$ cat config.mk
export PLATFORM = asap7
export DESIGN_NAME = mem_wb_stage
export DESIGN_NICKNAME = d
export VERILOG_FILES = /design/src/rtl/mips_mem_pkg.sv /design/src/rtl/load_align.sv /design/src/rtl/mem_wb_stage.sv
export SDC_FILE = /design/constraint.sdc
export NUM_CORES = 1
export LEC_CHECK = 0
export CORE_UTILIZATION = 50
export CORNER = TC
export CTS_BUF_LIST = BUFx4_ASAP7_75t_R BUFx8_ASAP7_75t_R
export CTS_CLUSTER_DIAMETER = 15
export CTS_CLUSTER_SIZE = 40
export DETAILED_ROUTE_END_ITERATION = 12
export DONT_BUFFER_PORTS = 1
export GPL_ROUTABILITY_DRIVEN = 0
export PLACE_DENSITY = 0.75
export SETUP_SLACK_MARGIN = 2.0
export SYNTH_ARGS = -nofsm -noshare
export SYNTH_HDL_FRONTEND = slang
export SYNTH_SLANG_ARGS = --single-unit
$ cat constraint.sdc
# times in ps, capacitances in fF
create_clock -name clk -period 660 [get_ports clk]
set_clock_uncertainty 20 [all_clocks]
set_input_delay 132 -clock clk [delete_from_list [all_inputs] [get_ports clk]]
set_output_delay 132 -clock clk [all_outputs]
set_load 2 [all_outputs]
$ cat src/rtl/mips_mem_pkg.sv
// Shared encodings for the MEM stage of the 5-stage MIPS core: load/store size
// selectors, write-back source select, MEM-stage FSM states and timeout default.
package mips_mem_pkg;

    typedef enum logic [2:0] {
        RB_LW  = 3'b000,
        RB_LH  = 3'b001,
        RB_LHU = 3'b010,
        RB_LB  = 3'b011,
        RB_LBU = 3'b100
    } mem_rbits_e;

    typedef enum logic [1:0] {
        WR_SW = 2'b00,
        WR_SH = 2'b01,
        WR_SB = 2'b10
    } mem_wrbits_e;

    typedef enum logic [1:0] {
        M2R_LOAD = 2'b00,
        M2R_ALU  = 2'b01,
        M2R_PC4  = 2'b10,
        M2R_ZERO = 2'b11
    } memtoreg_e;

    typedef enum logic {
        ST_IDLE = 1'b0,
        ST_BUSY = 1'b1
    } mem_state_e;

    localparam int TIMEOUT_DEFAULT = 16;

    // Little-endian byte enables for a store of the given size at the given offset.
    function automatic logic [3:0] store_be(input logic [1:0] wrbits, input logic [1:0] addr_lo);
        logic [3:0] be;
        be = 4'b1111;
        case (wrbits)
            WR_SH:   be = addr_lo[1] ? 4'b1100 : 4'b0011;
            WR_SB:   be = 4'b0001 << addr_lo;
            default: be = 4'b1111;
        endcase
        return be;
    endfunction

endpackage

$ cat src/rtl/load_align.sv
// Load extraction: picks the byte/halfword lane out of the read word and
// sign- or zero-extends it to 32 bits.
module load_align
    import mips_mem_pkg::*;
(
    input  logic [1:0]  addr_lo,
    input  logic [2:0]  rbits,
    input  logic [31:0] rdata,
    output logic [31:0] load_data
);

    logic [7:0]  byte_sel;
    logic [15:0] half_sel;

    always_comb begin
        byte_sel = rdata[7:0];
        case (addr_lo)
            2'd0:    byte_sel = rdata[7:0];
            2'd1:    byte_sel = rdata[15:8];
            2'd2:    byte_sel = rdata[23:16];
            default: byte_sel = rdata[31:24];
        endcase
        half_sel = addr_lo[1] ? rdata[31:16] : rdata[15:0];
    end

    always_comb begin
        load_data = rdata;
        case (rbits)
            RB_LH:   load_data = {{16{half_sel[15]}}, half_sel};
            RB_LHU:  load_data = {16'h0000, half_sel};
            RB_LB:   load_data = {{24{byte_sel[7]}}, byte_sel};
            RB_LBU:  load_data = {24'h000000, byte_sel};
            default: load_data = rdata;
        endcase
    end

endmodule

$ cat src/rtl/mem_wb_stage.sv
// MEM stage and MEM/WB register: data-memory handshake with timeout, store lane
// steering, load extension and write-back select. Define MEM_ALIGN_TRAP_EN to trap misaligned accesses.
module mem_wb_stage
    import mips_mem_pkg::*;
#(
    parameter int TIMEOUT_CYCLES = TIMEOUT_DEFAULT,
    parameter int CNT_W          = 8
) (
    input  logic        clk,
    input  logic        rst,
    input  logic [31:0] EXMEMALUResult,
    input  logic [31:0] EXMEMMemWriteData,
    input  logic [31:0] EXMEMPCPlus4,
    input  logic [4:0]  EXMEMRegRd,
    input  logic        EXMEMRegWrite,
    input  logic        EXMEMMemRead,
    input  logic        EXMEMMemWrite,
    input  logic [2:0]  EXMEMMemRBits,
    input  logic [1:0]  EXMEMMemWrBits,
    input  logic [1:0]  EXMEMMemtoReg,
    output logic        dm_req,
    output logic        dm_we,
    output logic [31:0] dm_addr,
    output logic [31:0] dm_wdata,
    output logic [3:0]  dm_be,
    input  logic        dm_ack,
    input  logic [31:0] dm_rdata,
    output logic        mem_stall,
    output logic        mem_err,
`ifdef MEM_ALIGN_TRAP_EN
    output logic        align_err,
`endif
    output logic        MEMWBRegWrite,
    output logic [4:0]  MEMWBRegRd,
    output logic [31:0] WriteDataFinal
);

    localparam logic [CNT_W-1:0] TIMEOUT_CNT = CNT_W'(TIMEOUT_CYCLES);

    mem_state_e       state_q, state_d;
    logic [CNT_W-1:0] cnt_q, cnt_d;

    logic        regwrite_q, regwrite_d;
    logic [4:0]  regrd_q, regrd_d;
    logic [31:0] wbdata_q, wbdata_d;

    logic        memop;
    logic        is_write;
    logic        trap;
    logic        access_live;
    logic        timeout_now;
    logic        bubble;
    logic [31:0] load_data;
    logic [31:0] wb_sel;

    assign memop    = EXMEMMemRead | EXMEMMemWrite;
    assign is_write = EXMEMMemWrite & ~EXMEMMemRead;

`ifdef MEM_ALIGN_TRAP_EN
    logic align_err_q, align_err_d;
    logic misaligned;

    always_comb begin
        misaligned = 1'b0;
        if (EXMEMMemRead) begin
            case (EXMEMMemRBits)
                RB_LW:         misaligned = |EXMEMALUResult[1:0];
                RB_LH, RB_LHU: misaligned = EXMEMALUResult[0];
                default:       misaligned = 1'b0;
            endcase
        end else if (EXMEMMemWrite) begin
            case (EXMEMMemWrBits)
                WR_SW:   misaligned = |EXMEMALUResult[1:0];
                WR_SH:   misaligned = EXMEMALUResult[0];
                default: misaligned = 1'b0;
            endcase
        end
    end

    assign trap        = memop & misaligned & (state_q == ST_IDLE);
    assign align_err_d = align_err_q | trap;
    assign align_err   = align_err_q;

    always_ff @(posedge clk or negedge rst) begin
        if (!rst) begin
            align_err_q <= 1'b0;
        end else begin
            align_err_q <= align_err_d;
        end
    end
`else
    assign trap = 1'b0;
`endif

    assign access_live = memop & ~trap;
    assign timeout_now = (state_q == ST_BUSY) & ~dm_ack & (cnt_q == TIMEOUT_CNT);

    always_ff @(posedge clk or negedge rst) begin
        if (!rst) begin
            state_q <= ST_IDLE;
            cnt_q   <= '0;
        end else begin
            state_q <= state_d;
            cnt_q   <= cnt_d;
        end
    end

    always_comb begin
        state_d = state_q;
        cnt_d   = cnt_q;
        case (state_q)
            ST_IDLE: begin
                if (access_live && !dm_ack) begin
                    state_d = ST_BUSY;
                    cnt_d   = CNT_W'(1);
                end
            end
            ST_BUSY: begin
                if (dm_ack || timeout_now) begin
                    state_d = ST_IDLE;
                    cnt_d   = '0;
                end else begin
                    cnt_d = cnt_q + CNT_W'(1);
                end
            end
            default: begin
                state_d = ST_IDLE;
                cnt_d   = '0;
            end
        endcase
    end

    // Request/stall are gated by rst so an access in flight drops the bus the moment reset asserts.
    always_comb begin
        dm_req    = rst & ((state_q == ST_BUSY) | access_live);
        mem_stall = rst & access_live & ~dm_ack & ~timeout_now;
        mem_err   = rst & (timeout_now | trap);
        dm_we     = dm_req & is_write;
        dm_addr   = {EXMEMALUResult[31:2], 2'b00};
        dm_be     = 4'b0000;
        if (dm_req) begin
            dm_be = is_write ? store_be(EXMEMMemWrBits, EXMEMALUResult[1:0]) : 4'b1111;
        end
        case (EXMEMMemWrBits)
            WR_SH:   dm_wdata = {2{EXMEMMemWriteData[15:0]}};
            WR_SB:   dm_wdata = {4{EXMEMMemWriteData[7:0]}};
            default: dm_wdata = EXMEMMemWriteData;
        endcase
    end

    load_align u_load_align (
        .addr_lo   (EXMEMALUResult[1:0]),
        .rbits     (EXMEMMemRBits),
        .rdata     (dm_rdata),
        .load_data (load_data)
    );

    always_comb begin
        case (EXMEMMemtoReg)
            M2R_LOAD: wb_sel = load_data;
            M2R_ALU:  wb_sel = EXMEMALUResult;
            M2R_PC4:  wb_sel = EXMEMPCPlus4;
            default:  wb_sel = 32'h0000_0000;
        endcase
    end

    // A stalled, abandoned or trapped access writes a bubble; destination and data just hold.
    assign bubble = mem_stall | timeout_now | trap;

    always_comb begin
        regwrite_d = 1'b0;
        regrd_d    = regrd_q;
        wbdata_d   = wbdata_q;
        if (!bubble) begin
            regwrite_d = EXMEMRegWrite & (EXMEMRegRd != 5'd0);
            regrd_d    = EXMEMRegRd;
            wbdata_d   = wb_sel;
        end
    end

    always_ff @(posedge clk or negedge rst) begin
        if (!rst) begin
            regwrite_q <= 1'b0;
            regrd_q    <= 5'd0;
            wbdata_q   <= 32'h0000_0000;
        end else begin
            regwrite_q <= regwrite_d;
            regrd_q    <= regrd_d;
            wbdata_q   <= wbdata_d;
        end
    end

    assign MEMWBRegWrite  = regwrite_q;
    assign MEMWBRegRd     = regrd_q;
    assign WriteDataFinal = wbdata_q;

endmodule

* Word-level counts from Yosys, hierarchy flattened
Index checks and enable logic that the tools add are counted.
** Storage, ports and cells
- Memory bits (writable) :: 0
- Logic and storage cells :: 58
- Memories kept :: 0
- Bits in registers :: 47
- Bits of input ports :: 146
- Bits in read-only memories :: 0
- Bits in latches :: 0
** Operators by class
- Reduce and logical (&&, ||, !) cells :: 6
- Divide/modulo/power cells :: 0
- Add/sub/neg operators :: 1
- Shift operators :: 1
- Mux-type cells :: 16
- Order comparisons :: 0
- Multipliers :: 0
- Bitwise operators :: 17
- Equal/unequal tests :: 12
** Operators with widths (number)
- 32-bit one-hot mux with 4 select lines :: 1
- 32-bit one-hot mux with 3 select lines :: 1
- 32-bit one-hot mux with 2 select lines :: 1
- 8-bit one-hot mux with 3 select lines :: 1
- 16-bit two-way mux :: 1
- 8-bit two-way mux :: 2
- 8-bit one-hot mux with 2 select lines :: 1
- 4-bit two-way mux :: 3
- 1-bit AND :: 10
- 8-bit by 1-bit adder with 8-bit output (second input constant) :: 1
- 8-bit by 5-bit == test with 1-bit output (second input constant) :: 1
- 4-bit one-hot mux with 2 select lines :: 1
- 2-bit by 1-bit == test with 1-bit output (second input constant) :: 3
- 2-bit == test (second input constant) :: 3
- 3-bit by 2-bit == test with 1-bit output (second input constant) :: 2
- 5-bit nonzero test :: 1
- 2-bit logical NOT :: 2
- 1-bit inverter :: 4
- 1-bit by 2-bit left shift with 4-bit output (first input constant) :: 1
- 3-bit by 1-bit == test with 1-bit output (second input constant) :: 1
- 3-bit == test (second input constant) :: 1
- 1-bit two-way mux :: 3
- 1-bit bitwise OR :: 3
- 2-bit != test (second input constant) :: 1
- other kinds (4) :: 4

* Depth between registers and ports, before layout
- Depth in word-level cells :: 7
- Gate-level depth with buffers :: 8
- Gate-level depth less buffers :: 5

* Cells and area by module
A second synthesis with hierarchy kept.
** Unflattened totals
- Cell total of the unflattened synthesis :: 649
- Area total of the unflattened synthesis :: 73.264 µm²
** Modules (own cells, without submodules)
- mem_wb_stage :: area an instance 57.693 µm², instances 1, seq. area each 17.817 µm², cells an instance 489
- load_align :: area an instance 15.571 µm², instances 1, seq. area each 0.000 µm², cells an instance 160

* Worst setup path after synthesis
Ideal clock, no wire load.
- Kind :: input to output
- Start :: input dm_ack
- End :: output mem_stall
- Cell stages on the path :: 6
- Slack :: 223.2 ps
- Data required time :: 508.0 ps
- Arrival :: 284.8 ps
- Buffers on the path :: 2
- Cells stage by stage :: BUFx2 NOR2x1 AND5x2 BUFx2 INVx1 AND2x2
** Between the ends
- Word-level cells in the longest chain between the ends :: 5
- Elaborated cells between the ends (all ways) :: 6
- Classes of those cells :: bitwise: 6
** Ends and longest elaborated chain
- from (decl) :: RTL line mem_wb_stage.sv:26 : input logic dm_ack,
- 1-bit inverter * :: RTL line mem_wb_stage.sv:96, mem_wb_stage.sv:136
- 1-bit AND (2 in series) :: RTL line mem_wb_stage.sv:96 : assign timeout_now = (state_q == ST_BUSY) & ~dm_ack & (cnt_q == TIMEOUT_CNT);
- 1-bit inverter :: RTL line mem_wb_stage.sv:136 : mem_stall = rst & access_live & ~dm_ack & ~timeout_now;
- 1-bit AND * :: RTL line mem_wb_stage.sv:136
- to (decl) :: RTL line mem_wb_stage.sv:28 : output logic mem_stall,
Every way passes the cells marked *; elsewhere a longest branch is shown, timed or not.

* Worst setup path in the final report
- Start :: register cnt_q[0]
- End :: output mem_stall
** Between the ends
- Word-level cells in the longest chain between the ends :: 4
** Ends and longest elaborated chain
- from (decl) :: RTL line mem_wb_stage.sv:41 : logic [CNT_W-1:0] cnt_q, cnt_d;
- from (signal assigned) :: RTL line mem_wb_stage.sv:104 : cnt_q <= cnt_d;
- 8-bit by 5-bit == test with 1-bit output :: RTL line mem_wb_stage.sv:96
- 1-bit AND :: RTL line mem_wb_stage.sv:96
- 1-bit inverter :: RTL line mem_wb_stage.sv:136
- 1-bit AND :: RTL line mem_wb_stage.sv:136
Every way passes these cells.

==> run metrics <==
Avg Inst Size Synth 0.122 um^2; vias in the first global route 4606; Initial Utilization 50.7%; R2R Path Start cnt_q[0]; Adder-Cell Fraction of Synth Area 0.200%; final period utilization 68.8%; Port-buffer cells 0; Placed Area 63.4 um^2; Reg-to-Reg End WriteDataFinal[4]; Top-Level Pins 256; Synth Register Bits 47; min Tclk post-route 454 ps; Die Span Y 13.4 um; CP startpoint kind register; Total Wirelength 1.62 mm; # Post-CTS Setup Buffers 0; GRT overflow 0; Final setup viols 0; hpwl dp 1.27 mm; Via density 8.30; Crit path required time 508 ps; Core Area 129 um^2; Max Clk Rate 2200 MHz; Fin. Hold Viols 0; Resized cells post-CTS 0; Slowest-stage cell, CP DFFASRHQNx1; worst skew pair latency 60 ps; Rel. slew slack 55.6%; pwr dens 3340 nW/um^2; All-Layer GR Usage 10.3%; P_leak 0.0409 uW; Worst Hold Class in2async; Iter 0 DRT Violations 128; CTS H-tree lvls 2; Slew @ Worst Pin 142 ps; largest net degree at the start of global routing 55; TritonCTS Buffers 5; critical path buffer and inverter count 1; Hold Buf Count CTS 0; CP Capture Type output port; max_cap viols 0; xor and xnor area share after synthesis 1.47%; Pre-Repair DR Iteration Count 4; critical path class reg2out; fin. max-slew vios 0; Routed Antenna Nets 0; Top Family by Delay on Critical Path simple AND/OR/NAND/NOR gates; unrepaired setup endpoints after global routing no; post-synthesis simple-gate area fraction 23.8%; largest family of logic cells by synthesized area compound AO/OA/AOI/OAI gates; average routed wire per standard cell 2.71 um; Fillers 654; top_reg_cell synth DFFASRHQNx1; CTS tree built; Rows 42; largest fanout on the critical path 15; CP arrival 302 ps; slowest stage delay, CP 89 ps; synth top area cells DFFASRHQNx1, BUFx2, AND2x2; Worst R2R Path Depth 5; register area share after synthesis 27.2%; area fraction in compound gates after synthesis 32.1%; Synth Cell Area 65.5 um^2; Mapped Cells 535; most common cell after layout, fill and taps aside INVx1; Synth top area share 27.2%; Ant. Diodes 0; worst vdd ir 1.06 mV; outcome complete, no violations; Ys Warns 1; Post-route DRC 0; Die Area 181 um^2; share of cells above drive strength 1 32.6%; synth unique cells 38; CP cell instances AND4x1 -> AND5x2 -> INVx1 -> AND2x2; clk buf depth 2; Synth area leader DFFASRHQNx1; Total Nets Final 658; Clock Sinks 47; setup TNS 0 ps; CTS Root Cell BUFx4; R2R setup slack 277 ps; Die Width 13.4 um; most frequent cells in the layout INVx1, AND2x2, DFFASRHQNx1, TIEHIx1, AO21x1; first-pass GRT wire length 2.36 mm; DR vias 4956; clock slew at reported path FFs 29 ps; Post-synth ARST share 100%; Syn-to-layout area delta -1.98%; post-route cell area 64.2 um^2
cell families (layout without fill, tap and decap cells):
group	Yosys count	in the layout
AOI/OAI and AO/OA	163	163
xor gates and xnor gates	6	6
adders and majority gates	1	1
buffers and inverters	151	82
DFF	47	47
other	2	49
and+or+nand+nor	165	165
flip-flops by register name (all words and copies together), names as in the netlist:
name,cells
MEMWBRegRd,5
cnt_q,8
state_q,1
MEMWBRegWrite,1
WriteDataFinal,32
synth_stat cells, drive strengths merged (6+ instances only):
cell type and n:
AND2 52, AND3 27, AO21 42, AO22 6, AO221 9, AO222 16
BUF 77, DFFASRHQN 47, INV 74, NAND2 37, NOR2 6, OA21 24
OA211 31, OA31 20, OR3 15, OR4 9, OR5 9
per-layer routing:
layer | track usage, % | routed length, um | share of wire (%)
M2 | 20.9 | 493 | 31
M3 | 18.9 | 701 | 43
M4 | 6.81 | 288 | 18
M5 | 4.62 | 131 | 8.1
M6 | 0 | 0 | 0
M7 | 0 | 0 | 0
worst max-delay path by stage:
stage / startpoint / to / slack [ps] / depth (start not counted)
6_report: cnt_q[0] / mem_stall / 206 / 4
5_1_grt: cnt_q[0] / mem_stall / 194 / 4
4_1_cts: cnt_q[0] / mem_stall / 205 / 4
3_5_place_dp: EXMEMALUResult[1] / WriteDataFinal[23] / 238 / 5
3_3_place_gp: EXMEMMemWrBits[0] / dm_wdata[13] / 242 / 3
2_1_floorplan: dm_ack / mem_stall / 223 / 6
power breakdown:
| part | leakage (uW) | internal [uW] | switching (uW) | total, uW |
|---|---|---|---|---|
| sequential | 0.00784 | 76.5 | 7.47 | 84.0 |
| clock | 0.000972 | 18.3 | 29.7 | 48.0 |
| combinational | 0.0321 | 40.3 | 42.2 | 82.5 |
final cells by class:
class	instances	area [um^2]	share of cell area, %
Clock buffer	6	0.612	0.954
Inverter	74	3.25	5.06
Tie cell	49	2.14	3.34
Clock inverter	2	0.204	0.318
Multi-Input combinational cell	335	37.7	58.8
Tap cell	84	2.45	3.81
Sequential cell	47	17.8	27.7
through the flow:
step | instances | setup slack, ps | total power (uW) | util, % | hold slack, ps
finish | 597 | 206 | 214 | 49.7 | 23.5
global route | 597 | 194 | 222 | 49.7 | 19.5
global placement | 589 | 242 | 167 | 49.1 | 53.6
floorplan | 582 | 223 | 175 | - | 51.0
CTS | 597 | 205 | 215 | 49.7 | 22.2
detailed placement | 589 | 238 | 168 | 49.1 | 54.6
(Power assumes the default switching activity.)
